**src/rtl/aes_ctrl_pkg.sv**
```systemverilog
// aes_ctrl_pkg: shared state encoding, key-length codes and Nk/Nr lookups for the AES sequencer
package aes_ctrl_pkg;
  typedef enum logic [2:0] {IDLE, KEY_FETCH, KEY_EXPAND, DATA_FETCH, PREADD, ROUND, WRITE, ERROR} state_t;
  localparam logic [1:0] KL_128 = 2'b00;
  localparam logic [1:0] KL_192 = 2'b01;
  localparam logic [1:0] KL_256 = 2'b10;
  localparam logic [1:0] KL_BAD = 2'b11;
  function automatic int unsigned nk(input logic [1:0] kl);
    return kl == KL_256 ? 8 : kl == KL_192 ? 6 : 4;
  endfunction
  function automatic int unsigned nr(input logic [1:0] kl);
    return nk(kl) + 6;
  endfunction
endpackage

```
**src/rtl/flex_counter.sv**
```systemverilog
// flex_counter: loadable up/down counter with synchronous clear
module flex_counter #(
  parameter int W = 4
) (
  input  logic         clk,
  input  logic         rst,
  input  logic         clr_i,
  input  logic         ld_i,
  input  logic         en_i,
  input  logic         dn_i,
  input  logic [W-1:0] ld_val_i,
  output logic [W-1:0] cnt_o
);
  logic [W-1:0] cnt_q;
  always_ff @(posedge clk) begin
    if (rst || clr_i) cnt_q <= '0;
    else if (ld_i) cnt_q <= ld_val_i;
    else if (en_i) cnt_q <= dn_i ? cnt_q - 1'b1 : cnt_q + 1'b1;
  end
  assign cnt_o = cnt_q;
endmodule

```
**src/rtl/aes_seq_ctrl.sv**
```systemverilog
// aes_seq_ctrl: sequences key loading, block fetch, AES rounds and result write-back
module aes_seq_ctrl
  import aes_ctrl_pkg::*;
#(
  parameter int WORDS = 4,
  parameter int CNT_W = 4
) (
  input  logic             clk,
  input  logic             rst,
  input  logic             start,
  input  logic             data_received,
  input  logic             data_type,
  input  logic             enc_dec,
  input  logic [1:0]       key_len,
  input  logic             key_done,
  input  logic             out_ready,
  input  logic             stop,
  output logic             opt_mode,
  output logic             load_key,
  output logic             key_shift_en,
  output logic             preaddkey,
  output logic             aes_load,
  output logic             round_en,
  output logic             last_round,
  output logic             ahb_mode,
  output logic             ahb_shift_en,
  output logic             done_chg_key,
  output logic             blk_done,
  output logic             busy,
  output logic             error,
  output logic [CNT_W-1:0] round_idx
);
  state_t state_q, state_d;
  logic [1:0] kl_q;
  logic key_valid_q, opt_q, nxt_q;
  logic [CNT_W-1:0] in_cnt, out_cnt, rnd_cnt, nr_c;
  logic df_acc, rd_acc, key_last, in_last, in_en, in_clr, out_en, out_clr, kerr;
  flex_counter #(.W(CNT_W)) u_in_cnt (
    .clk(clk), .rst(rst), .clr_i(in_clr), .ld_i(1'b0), .en_i(in_en), .dn_i(1'b0),
    .ld_val_i('0), .cnt_o(in_cnt)
  );
  flex_counter #(.W(CNT_W)) u_out_cnt (
    .clk(clk), .rst(rst), .clr_i(out_clr), .ld_i(1'b0), .en_i(out_en), .dn_i(1'b0),
    .ld_val_i('0), .cnt_o(out_cnt)
  );
  // round counter holds the round-key index itself: loaded in PREADD with the first round's index
  flex_counter #(.W(CNT_W)) u_rnd_cnt (
    .clk(clk), .rst(rst), .clr_i(state_q == IDLE), .ld_i(preaddkey), .en_i(round_en), .dn_i(opt_q),
    .ld_val_i(enc_dec ? nr_c - 1'b1 : CNT_W'(1)), .cnt_o(rnd_cnt)
  );
  always_comb begin
    nr_c         = CNT_W'(nr(kl_q));
    key_shift_en = state_q == KEY_FETCH && data_received && data_type;
    key_last     = key_shift_en && in_cnt == CNT_W'(nk(kl_q) - 1);
    df_acc       = state_q == DATA_FETCH && data_received && !data_type;
    rd_acc       = state_q == ROUND && data_received && !data_type && !nxt_q;
    in_last      = (df_acc || rd_acc) && in_cnt == CNT_W'(WORDS - 1);
    in_en        = key_shift_en || df_acc || rd_acc;
    in_clr       = state_q == IDLE || key_last || in_last;
    ahb_mode     = state_q == WRITE;
    out_en       = ahb_mode && out_ready;
    ahb_shift_en = df_acc || rd_acc || out_en;
    blk_done     = out_en && out_cnt == CNT_W'(WORDS - 1);
    out_clr      = state_q == IDLE || blk_done;
    load_key     = state_q == KEY_EXPAND && !key_done;
    done_chg_key = state_q == KEY_EXPAND && key_done;
    preaddkey    = state_q == PREADD;
    aes_load     = preaddkey;
    round_en     = state_q == ROUND;
    last_round   = round_en && rnd_cnt == (opt_q ? '0 : nr_c);
    opt_mode     = preaddkey ? enc_dec : opt_q;
    round_idx    = preaddkey ? (enc_dec ? nr_c : '0) : round_en ? rnd_cnt : '0;
    busy         = state_q != IDLE && state_q != ERROR;
    error        = state_q == ERROR;
    kerr         = data_received && (state_q == KEY_FETCH ? !data_type :
                   (state_q == DATA_FETCH || state_q == ROUND) && data_type);
  end
  always_comb begin
    state_d = state_q;
    case (state_q)
      IDLE:       state_d = !start ? IDLE : data_type ? (key_len == KL_BAD ? ERROR : KEY_FETCH) :
                            key_valid_q ? DATA_FETCH : ERROR;
      KEY_FETCH:  state_d = kerr ? ERROR : key_last ? KEY_EXPAND : KEY_FETCH;
      KEY_EXPAND: state_d = key_done ? IDLE : KEY_EXPAND;
      DATA_FETCH: state_d = kerr ? ERROR : in_last ? PREADD :
                            (stop && in_cnt == '0 && !data_received) ? IDLE : DATA_FETCH;
      PREADD:     state_d = ROUND;
      ROUND:      state_d = kerr ? ERROR : last_round ? WRITE : ROUND;
      WRITE:      state_d = blk_done ? (nxt_q ? PREADD : DATA_FETCH) : WRITE;
      ERROR:      state_d = start ? IDLE : ERROR;
      default:    state_d = IDLE;
    endcase
  end
  always_ff @(posedge clk) begin
    if (rst) begin
      state_q     <= IDLE;
      kl_q        <= KL_128;
      key_valid_q <= 1'b0;
      opt_q       <= 1'b0;
      nxt_q       <= 1'b0;
    end else begin
      state_q <= state_d;
      if (state_q == IDLE && start && data_type && key_len != KL_BAD) kl_q <= key_len;
      if (done_chg_key) key_valid_q <= 1'b1;
      if (preaddkey) opt_q <= enc_dec;
      nxt_q <= (state_q == IDLE || blk_done) ? 1'b0 : (rd_acc && in_last) ? 1'b1 : nxt_q;
    end
  end
endmodule

```
**config.mk**
```make
export PLATFORM = asap7
export DESIGN_NAME = aes_seq_ctrl
export DESIGN_NICKNAME = d
export VERILOG_FILES = /design/src/rtl/aes_ctrl_pkg.sv /design/src/rtl/flex_counter.sv /design/src/rtl/aes_seq_ctrl.sv
export SDC_FILE = /design/constraint.sdc
export NUM_CORES = 1
export LEC_CHECK = 0
export ABC_AREA = 0
export BUFFER_PORTS_ARGS = -buffer_cell BUFx2_ASAP7_75t_R
export CAP_MARGIN = 20
export CORE_UTILIZATION = 54
export CORNER = TC
export CTS_BUF_LIST = BUFx8_ASAP7_75t_R
export CTS_CLUSTER_SIZE = 8
export DETAILED_ROUTE_END_ITERATION = 16
export HOLD_SLACK_MARGIN = 15.0
export PLACE_DENSITY_LB_ADDON = 0.12
export SLEW_MARGIN = 20
export SYNTH_ARGS = -nofsm -noshare
export SYNTH_HDL_FRONTEND = slang
export SYNTH_HIERARCHICAL = 1
export SYNTH_MINIMUM_KEEP_SIZE = 0
export SYNTH_SLANG_ARGS = --single-unit
```
**constraint.sdc**
```tcl
# times in ps, capacitances in fF
create_clock -name clk -period 330 [get_ports clk]
set_input_delay 16.5 -clock clk [delete_from_list [all_inputs] [get_ports clk]]
set_output_delay 16.5 -clock clk [all_outputs]
set_load 1 [all_outputs]
```
* Word-level counts from Yosys, hierarchy flattened
Cells that the tools add are included.
W data, S select, Z words.
** Word-level totals
- Register bits after elaboration :: 20
- Input bits :: 11
** Cells by class
- $add $sub $neg :: 7
- Eq/ne operators :: 16
- Muxes and demuxes :: 28
- Reductions and logical operators :: 43
** Operator list (count)
- $mux W4 :: 9
- $mux W3 :: 10
- $pmux W3 S8 :: 1
- $logic_and A1 B1 Y1 :: 23
- $add A4 B1 Y4 const B :: 3
- $eq A3 B3 Y1 const B :: 4
- $mux W2 :: 6
- $sub A4 B1 Y4 const B :: 3
- $logic_or A1 B1 Y1 :: 11
- $eq A4 B2 Y1 const B :: 2
- $eq A4 B4 Y1 :: 2
- $eq A3 B2 Y1 const B :: 2
- $add A4 B3 Y4 const B :: 1
- $eq A2 B2 Y1 const B :: 2
- $logic_not A1 Y1 :: 4
- $logic_not A4 Y1 :: 1
- $eq A3 B1 Y1 const B :: 1
- $logic_not A3 Y1 :: 1
- $ne A3 B3 Y1 const B :: 1
- $reduce_bool A3 Y1 :: 1
- $eq A2 B1 Y1 const B :: 1
- $mux W1 :: 2
- $ne A2 B2 Y1 const B :: 1
- $reduce_bool A2 Y1 :: 1
- $reduce_or A2 Y1 :: 1

* Depth between registers and ports, before layout
Gate-level depths: netlist of run 1.
- Word-level depth :: 10
- Depth in mapped cells :: 9

* By module
Netlist of run 1, hierarchy kept.
** Modules (own cells, without submodules)
- flex_counter :: instances 3, cells each 38, area an instance 4.709 um^2, seq. area each 1.166 um^2
- aes_seq_ctrl :: instances 1, cells each 124, area an instance 13.253 um^2, seq. area each 2.333 um^2

* Worst setup path before layout of run 1
OpenSTA, ideal clock, no wires.
- Kind :: flip-flop to flip-flop
- Start :: reg kl_q[1]
- End :: reg u_in_cnt.cnt_q[3] (netlist: u_in_cnt/cnt_o[3])
- Library setup time :: 19.3 ps
- Arrival time :: 304.5 ps
- Data required time :: 310.7 ps
- Setup slack :: 6.2 ps
- Stages on the path, launching flop included :: 8
- Path buffers :: 0
- Clock period less this slack :: 323.8 ps
- Path through :: DFFHQNx1 > XOR2x2 > XNOR2x2 > AND5x1 > OR3x1 > OR4x1 > AOI211x1 > AO211x2
** Between the ends
- Cells in the longest elaborated chain, start to end :: 9
- Elaborated cells on any way between the ends :: 10
- Classes of those cells :: add/sub (1); eq/ne (3); mux (2); reduce/logical (4)
** Ends and longest elaborated chain
- start: declaration :: line aes_seq_ctrl.sv:34 : logic [1:0] kl_q;
- start signal: assignment :: line aes_seq_ctrl.sv:103 : if (state_q == IDLE && start && data_type && key_len != KL_BAD) kl_q <= key_len;
- $eq A2 B1 Y1 :: line aes_ctrl_pkg.sv:9 : return kl == KL_256 ? 8 : kl == KL_192 ? 6 : 4;
- $mux W2 :: line aes_ctrl_pkg.sv:9
- $mux W4 * :: line aes_ctrl_pkg.sv:9
- $sub A4 B1 Y4 * :: line aes_seq_ctrl.sv:54 : key_last = key_shift_en && in_cnt == CNT_W'(nk(kl_q) - 1);
- $eq A4 B4 Y1 * :: line aes_seq_ctrl.sv:54
- $logic_and A1 B1 Y1 * :: line aes_seq_ctrl.sv:54
- $logic_or A1 B1 Y1 * (2 in a row) :: line aes_seq_ctrl.sv:59 : in_clr = state_q == IDLE || key_last || in_last;
- named net in_clr :: line aes_seq_ctrl.sv:37 : logic df_acc, rd_acc, key_last, in_last, in_en, in_clr, out_en, out_clr, kerr;
- $logic_or A1 B1 Y1 * :: line flex_counter.sv:16 : if (rst || clr_i) cnt_q <= '0;
- end signal: assignment :: line flex_counter.sv:17 : else if (ld_i) cnt_q <= ld_val_i;
- end signal: assignment :: line flex_counter.sv:18 : else if (en_i) cnt_q <= dn_i ? cnt_q - 1'b1 : cnt_q + 1'b1;
- end: declaration :: line flex_counter.sv:14 : logic [W-1:0] cnt_q;
The timed path passes the listed nets; every way through them passes the cells marked *.
A chain may end at the register's enable or synchronous reset.

* Worst setup path in the final report of run 1
- Start :: reg state_q[2]
- End :: out round_idx[1]
** Between the ends
- Cells in the longest elaborated chain, start to end :: 3
- Elaborated cells on any way between the ends :: 4
- Classes of those cells :: eq/ne (2); mux (2)
** Ends and longest elaborated chain
- start: declaration :: line aes_seq_ctrl.sv:33 : state_t state_q, state_d;
- start signal: assignment :: line aes_seq_ctrl.sv:102 : state_q <= state_d;
- $eq A3 B3 Y1 :: line aes_seq_ctrl.sv:69 : round_en = state_q == ROUND;
- $mux W4 :: line aes_seq_ctrl.sv:72 : round_idx = preaddkey ? (enc_dec ? nr_c : '0) : round_en ? rnd_cnt : '0;
- $mux W4 * :: line aes_seq_ctrl.sv:72
- end: declaration :: line aes_seq_ctrl.sv:31 : output logic [CNT_W-1:0] round_idx
Every way passes the cells marked *; elsewhere a longest branch is shown, timed or not.

==> run summary, run 1 <==
vias in the first global route: 2,067
I/O pin cnt: 28
top-area cell type share of the netlist area: 0.213
Relative slew margins: 0.755
Chip Height: 9.12 um
synthesized flop and latch total: 20
synthesized area: 27.4 um2
status: finished clean
GPL Wtd Cong: 0.542
Hold Vio Cnt, Final: 0
global route overflow: 0
DP Wirelength: 428 um
hold crit path type: input port to flop
TNS Setup: 0 ps
FF-to-FF setup slack: 20 ps
total global-route track usage: 0.0787
first-pass GRT wire length: 885 um
Synth-to-Final Area Change: 21.2%
VDD IR max: 2.69 mV
part of the cycle the worst path needs: 0.955
Initial DRC Count: 25
Via Count: 2,184
# DRC: 0
Util after Layout: 0.668
Max Cap Violations: 0
synth cell count leaders: INVx1, DFFHQNx1, AND3x1
Worst setup SP type: flop
RSZ-0062 raised after global routing: no
kind of critical path: flop to output pin
first-pass detailed-route iteration total: 4
leading area contributor after synthesis: DFFHQNx1
signal arrival time at the worst endpoint: 299 ps
Die ar.: 83.2 um2
most used standard cell by instance count after synthesis: INVx1
leakage: 30.4 nW
Cell Count, Final, Fillers Out: 358
most used routing layer: M2
Tmin final: 315 ps
final setup fails: 0
H-tree levels: 1
port buffer count: 27
Via-to-Cell Ratio: 6.10
share of cells above drive strength 1: 0.343
Die X-Extent: 9.12 um
DRT antenna net count: 0
later-pin clock latency in the skew report: 45 ps
Max Fclk: 3.17 GHz
Antenna Cells: 0
Worst setup EP type: output pin
worst-path maximum fanout: 10
Rows: 26
clock buffer depth: 2
clk sinks: 20
Routed Wire Length: 525 um
GR Layer Usage M4: 0.0115
pwr/cell area: 10,800 nW/um2
Top FF cell, synth: DFFHQNx1
Yosys Warn Count: 35
core box area: 49.7 um2
Worst-Margin Slew: 78.3 ps
CTS tree: done
Clock Skew: 1.36 ps
Placed Instances: 351
Required @ worst endpoint: 314 ps
Final Max Tran Viols: 0
clk slew on worst S/H paths: 15 ps
Synth cell types: 36
Root Buffer: BUFx8
M2 Resource Use GR: 0.186
initial core utilization: 0.551
Cells after Synth: 238
Routed WL per cell: 1.47 um
CTS buffer count: 3
Seq/Total Area, Yosys: 0.213
Synth async-reset ratio: 0
largest net degree at the start of global routing: 16
M3 Use GR: 0.156
NumNets Final: 321
syn avg cell area: 0.115 um2
synth top area cells: DFFHQNx1, INVx1, AND3x1
==> report_power, final <==
group          internal, mW  switching [mW]
Clock                0.0411          0.0242
Combinational        0.0930          0.0987
Sequential           0.0914          0.0109
Total                 0.225           0.134
==> final cells by class <==
| class | count | area (um2) |
|---|---|---|
| well taps | 52 | 1.52 |
| flip-flops and latches | 20 | 5.83 |
| multi-input cells | 167 | 18.5 |
| repair buffers | 46 | 3.59 |
| inverters | 38 | 1.71 |
| fillers | 296 | 16.5 |
| clock buffers | 4 | 0.700 |
| tie cells | 31 | 1.36 |
==> kinds of logic (layout without fill, tap and decap cells) <==
| family | after synthesis | count (layout) | share of synthesized area |
|---|---|---|---|
| adder cells (fa/ha/maj) | 3 | 3 | 0.0224 |
| flip-flops | 20 | 20 | 0.213 |
| XOR/XNOR | 12 | 12 | 0.0719 |
| buffers and inverters | 49 | 88 | 0.109 |
| AND/OR/NAND/NOR | 100 | 100 | 0.350 |
| AO/OA/AOI/OAI | 52 | 52 | 0.231 |
| other | 2 | 31 | 0.00319 |
==> placed cells by master (no fill, tap or decap), types with 2 or more instances in the layout <==
cell type,instances
AND5x1,5
AOI211x1,4
BUFx3,16
NAND2x1,11
AND3x1,15
OAI22x1,3
AO21x1,12
DFFHQNx1,20
OR2x2,8
FAx1,3
AOI21x1,6
OA211x2,9
NOR2x1,14
INVx2,3
AO32x1,2
OR4x1,9
XNOR2x2,6
BUFx2,30
BUFx8,4
AO211x2,3
OAI21x1,3
AND4x1,11
INVx1,35
AND2x2,11
TIELOx1,30
AND2x4,3
XOR2x2,3
OA21x2,7
XOR2x1,3
OR3x1,11
==> repair_timing <==
item,in CTS,in global routing
setup buffers,0,0
hold buffers,3,0
endpoints found under the setup margin,0,3
gates resized for setup,0,1
hold endpoints to repair,3,0
==> worst paths after layout <==
check / start / end / depth (start not counted)
setup / recovery: state_q[2]$_SDFF_PP0_ / round_idx[1] / 6
setup reg to reg: kl_q[1]$_SDFFE_PP0P_ / u_in_cnt/cnt_o[3]$_SDFFE_PP0P_ / 7
hold reg to reg: key_valid_q$_SDFFE_PP0P_ / key_valid_q$_SDFFE_PP0P_ / 2
hold / removal: key_done / key_valid_q$_SDFFE_PP0P_ / 3
==> through the flow <==
| stage | power (mW) | setup WS [ps] | area [um2] | hold WS [ps] |
|---|---|---|---|---|
| CTS | 0.359 | 2.29 | 33.2 | 16.8 |
| detailed placement | 0.294 | 14.5 | 32.3 | 55.3 |
| floorplan | 0.269 | 6.20 | 28.6 | 11.2 |
| finish | 0.359 | 14.8 | 33.2 | 16.1 |
| global route | 0.371 | 8.23 | 33.2 | 16.3 |
| global placement | 0.294 | 18.6 | 32.3 | 55.8 |
==> critical path: stages, from the launching register on <==
cell	delay (ps)
DFFHQNx1	70
INVx2	20
BUFx3	23
AND3x1	55
BUFx3	37
AO32x1	26
BUFx2	20
==> registers in the layout (all words and copies together), names as in the netlist <==
name             count
nxt_q                1
kl_q                 2
state_q              3
u_in_cnt/cnt_o       4
u_out_cnt/cnt_o      4
u_rnd_cnt/cnt_o      4
opt_q                1
key_valid_q          1
==> routing by layer <==
layer,up-vias,routed length [um]
M1,922,-
M4,19,30
M7,-,0
M2,1150,223
M3,93,254
M6,0,0
M5,0,17
(Power assumes the default switching activity.)
==> run 2: changes to the inputs <==
--- a/config.mk
+++ b/config.mk
@@ -9,4 +9,5 @@
 export BUFFER_PORTS_ARGS = -buffer_cell BUFx2_ASAP7_75t_R
 export CAP_MARGIN = 20
+export CORE_MARGIN = 1.5
 export CORE_UTILIZATION = 54
 export CORNER = TC
==> constraint.sdc (replaced) <==
# times in ps, capacitances in fF
create_clock -name clk -period 330 [get_ports clk]
set_input_delay 49.5 -clock clk [delete_from_list [all_inputs] [get_ports clk]]
set_output_delay 49.5 -clock clk [all_outputs]
set_load 1 [all_outputs]
==> run 2 against run 1 <==
Clock power is 18% lower; critical path depth is the same; maximum frequency fell by 1.9%; non-clock buffer count fell by 3; clock-buffer cell count shrank 1; first-iteration DRC count is 140% higher; largest cell class unchanged; via count down 1.1%; sequential power barely moved; hold slack better by 24 ps; power fell by 2.8%; register-to-register slack got worse by 9.6 ps; clock skew is 0.41 ps higher.
==> run summary, run 2 (synthesis gave the netlist of run 1 again) <==
status: finished clean (unchanged)
Worst-Margin Slew: 65.5 ps (was 78.3 ps)
VDD IR max: 2.64 mV (was 2.69 mV)
initial core utilization: 0.573 (was 0.551)
Worst setup SP type: flop (unchanged)
DP Wirelength: 424 um (was 428 um)
# DRC: 0 (unchanged)
later-pin clock latency in the skew report: 45 ps (about the same)
Rows: 25 (was 26)
Hold Vio Cnt, Final: 0 (unchanged)
global route overflow: 0 (unchanged)
Root Buffer: BUFx8 (unchanged)
Synth-to-Final Area Change: 19.5% (was 21.2%)
core box area: 47.7 um2 (was 49.7 um2)
Cell Int Power: 0.218 mW (was 0.225 mW)
Sw Share: 0.377 (was 0.372)
Final Max Tran Viols: 0 (unchanged)
clk sinks: 20 (unchanged)
clk slew on worst S/H paths: 15 ps (about the same)
Routed M3 length: 257 um (was 254 um)
Via Count: 2,161 (was 2,184)
Routed WL per cell: 1.47 um (about the same)
largest net degree at the start of global routing: 16 (unchanged)
I/O pin cnt: 28 (unchanged)
power share of the sequential group: 0.294 (was 0.285)
worst-path cell chain: XOR2x2, BUFx3, AND3x1, OR4x1, AOI211x1, BUFx2 (was INVx2, BUFx3, AND3x1, BUFx3, AO32x1, BUFx2)
Initial DRC Count: 61 (was 25)
Combinational Power Share: 0.553 (was 0.534)
pwr/cell area: 10,700 nW/um2 (was 10,800 nW/um2)
DRT antenna net count: 0 (unchanged)
Critical Path Slowest Stage Cell: DFFHQNx1 (unchanged)
RSZ-0062 raised after global routing: no (unchanged)
wire length on M2: 206 um (was 223 um)
CTS buffer count: 3 (unchanged)
Max Fclk: 3.11 GHz (was 3.17 GHz)
vias in the first global route: 1,929 (was 2,067)
Via-to-Cell Ratio: 6.14 (was 6.10)
Die ar.: 102 um2 (was 83.2 um2)
commonest non-fill, non-tap cell in the layout: INVx1 (unchanged)
GPL Wtd Cong: 0.548 (was 0.542)
Max Cap Violations: 0 (unchanged)
part of the cycle the worst path needs: 0.973 (was 0.955)
Clock Skew: 1.77 ps (was 1.36 ps)
Antenna Cells: 0 (unchanged)
Chip Height: 10.1 um (was 9.12 um)
clock buffer depth: 2 (unchanged)
CP bufs+invs: 2 (was 4)
signal arrival time at the worst endpoint: 272 ps (was 299 ps)
Required @ worst endpoint: 281 ps (was 314 ps)
fillcell total: 299 (was 296)
total global-route track usage: 0.0639 (was 0.0787)
TNS Setup: 0 ps (unchanged)
kind of critical path: flop to output pin (unchanged)
sw power: 0.132 mW (was 0.134 mW)
share of cells above drive strength 1: 0.334 (was 0.343)
first-pass GRT wire length: 841 um (was 885 um)
M4 wire length: 38 um (was 30 um)
leakage: 29.9 nW (was 30.4 nW)
NumNets Final: 318 (was 321)
hold crit path type: input port to flop (unchanged)
Die X-Extent: 10.1 um (was 9.12 um)
CP max stage delay: 67 ps (was 70 ps)
clock share of power: 0.154 (was 0.182)
worst-path maximum fanout: 4 (was 10)
final setup fails: 0 (unchanged)
Worst setup EP type: output pin (unchanged)
most frequent cells in the layout: INVx1, TIELOx1, BUFx2, DFFHQNx1, BUFx3 (was INVx1, BUFx2, TIELOx1, DFFHQNx1, BUFx3)
Tmin final: 321 ps (was 315 ps)
Util after Layout: 0.685 (was 0.668)
Largest delay share family, worst path: flip-flops (was buffers and inverters)
hold_buf cts: 0 (was 3)
Routed Wire Length: 519 um (was 525 um)
port buffer count: 27 (unchanged)
Max Used Layer: M5 (unchanged)
CTS tree: done (unchanged)
Relative slew margins: 0.795 (was 0.755)
first-pass detailed-route iteration total: 4 (unchanged)
H-tree levels: 1 (unchanged)
[run 2: changes by cell type in the layout (fill, tap and decap cells not counted), sizes merged]
cell / delta
BUF: -4
[run 2: repair_timing]
action,4_1_cts,5_1_grt
setup endpoints to repair,2,1
resized for setup,1,0
setup buffers,0,1
[run 2: power groups by stage]
stage | sequential (mW) | combinational (mW) | clock [mW]
after CTS | 0.103 | 0.191 | 0.0538
final | 0.103 | 0.193 | 0.0537
after detailed placement | 0.105 | 0.190 | 0
after floorplan | 0.107 | 0.162 | 0
after global routing | 0.103 | 0.202 | 0.0560
after global placement | 0.105 | 0.190 | 0
[run 2: worst paths after layout]
check	cells past startpoint	slack, ps	from	end
setup / recovery	6	9	kl_q[1]$_SDFFE_PP0P_	last_round
hold / removal	2	40	key_len[1]	kl_q[1]$_SDFFE_PP0P_
setup reg to reg	8	10	kl_q[0]$_SDFFE_PP0P_	u_in_cnt/cnt_o[3]$_SDFFE_PP0P_
hold reg to reg	2	73	key_valid_q$_SDFFE_PP0P_	key_valid_q$_SDFFE_PP0P_
[run 2: final cells by class]
type / count / area [um2] / area share
Multi-Input combinational cell: 167 / 18.5 / 0.565
Tap cell: 50 / 1.46 / 0.0445
Inverter: 38 / 1.69 / 0.0517
Clock buffer: 3 / 0.525 / 0.0160
Tie cell: 31 / 1.36 / 0.0414
Sequential cell: 20 / 5.83 / 0.178
Timing Repair Buffer: 43 / 3.37 / 0.103
[run 2: metrics by stage]
| stage | power (mW) | hold WS, ps | instances | worst slack (ps) | instance area, um2 |
|---|---|---|---|---|---|
| finish | 0.349 | 39.9 | 352 | 8.76 | 32.7 |
| global route | 0.362 | 39.9 | 352 | 0.0412 | 32.7 |
| CTS | 0.348 | 39.4 | 351 | 8.44 | 32.6 |
| detailed placement | 0.295 | 71.4 | 348 | 5.36 | 32.1 |
| global placement | 0.295 | 71.8 | 348 | 11.5 | 32.1 |
| floorplan | 0.269 | 44.2 | 267 | 6.20 | 28.6 |
[run 2: per-layer routing]
metal | up-vias | track usage
M4 | 18 | 0.0125
M7 | - | 0
M3 | 114 | 0.133
M5 | 0 | 0.0209
M1 | 915 | -
M2 | 1114 | 0.141
M6 | 0 | 0
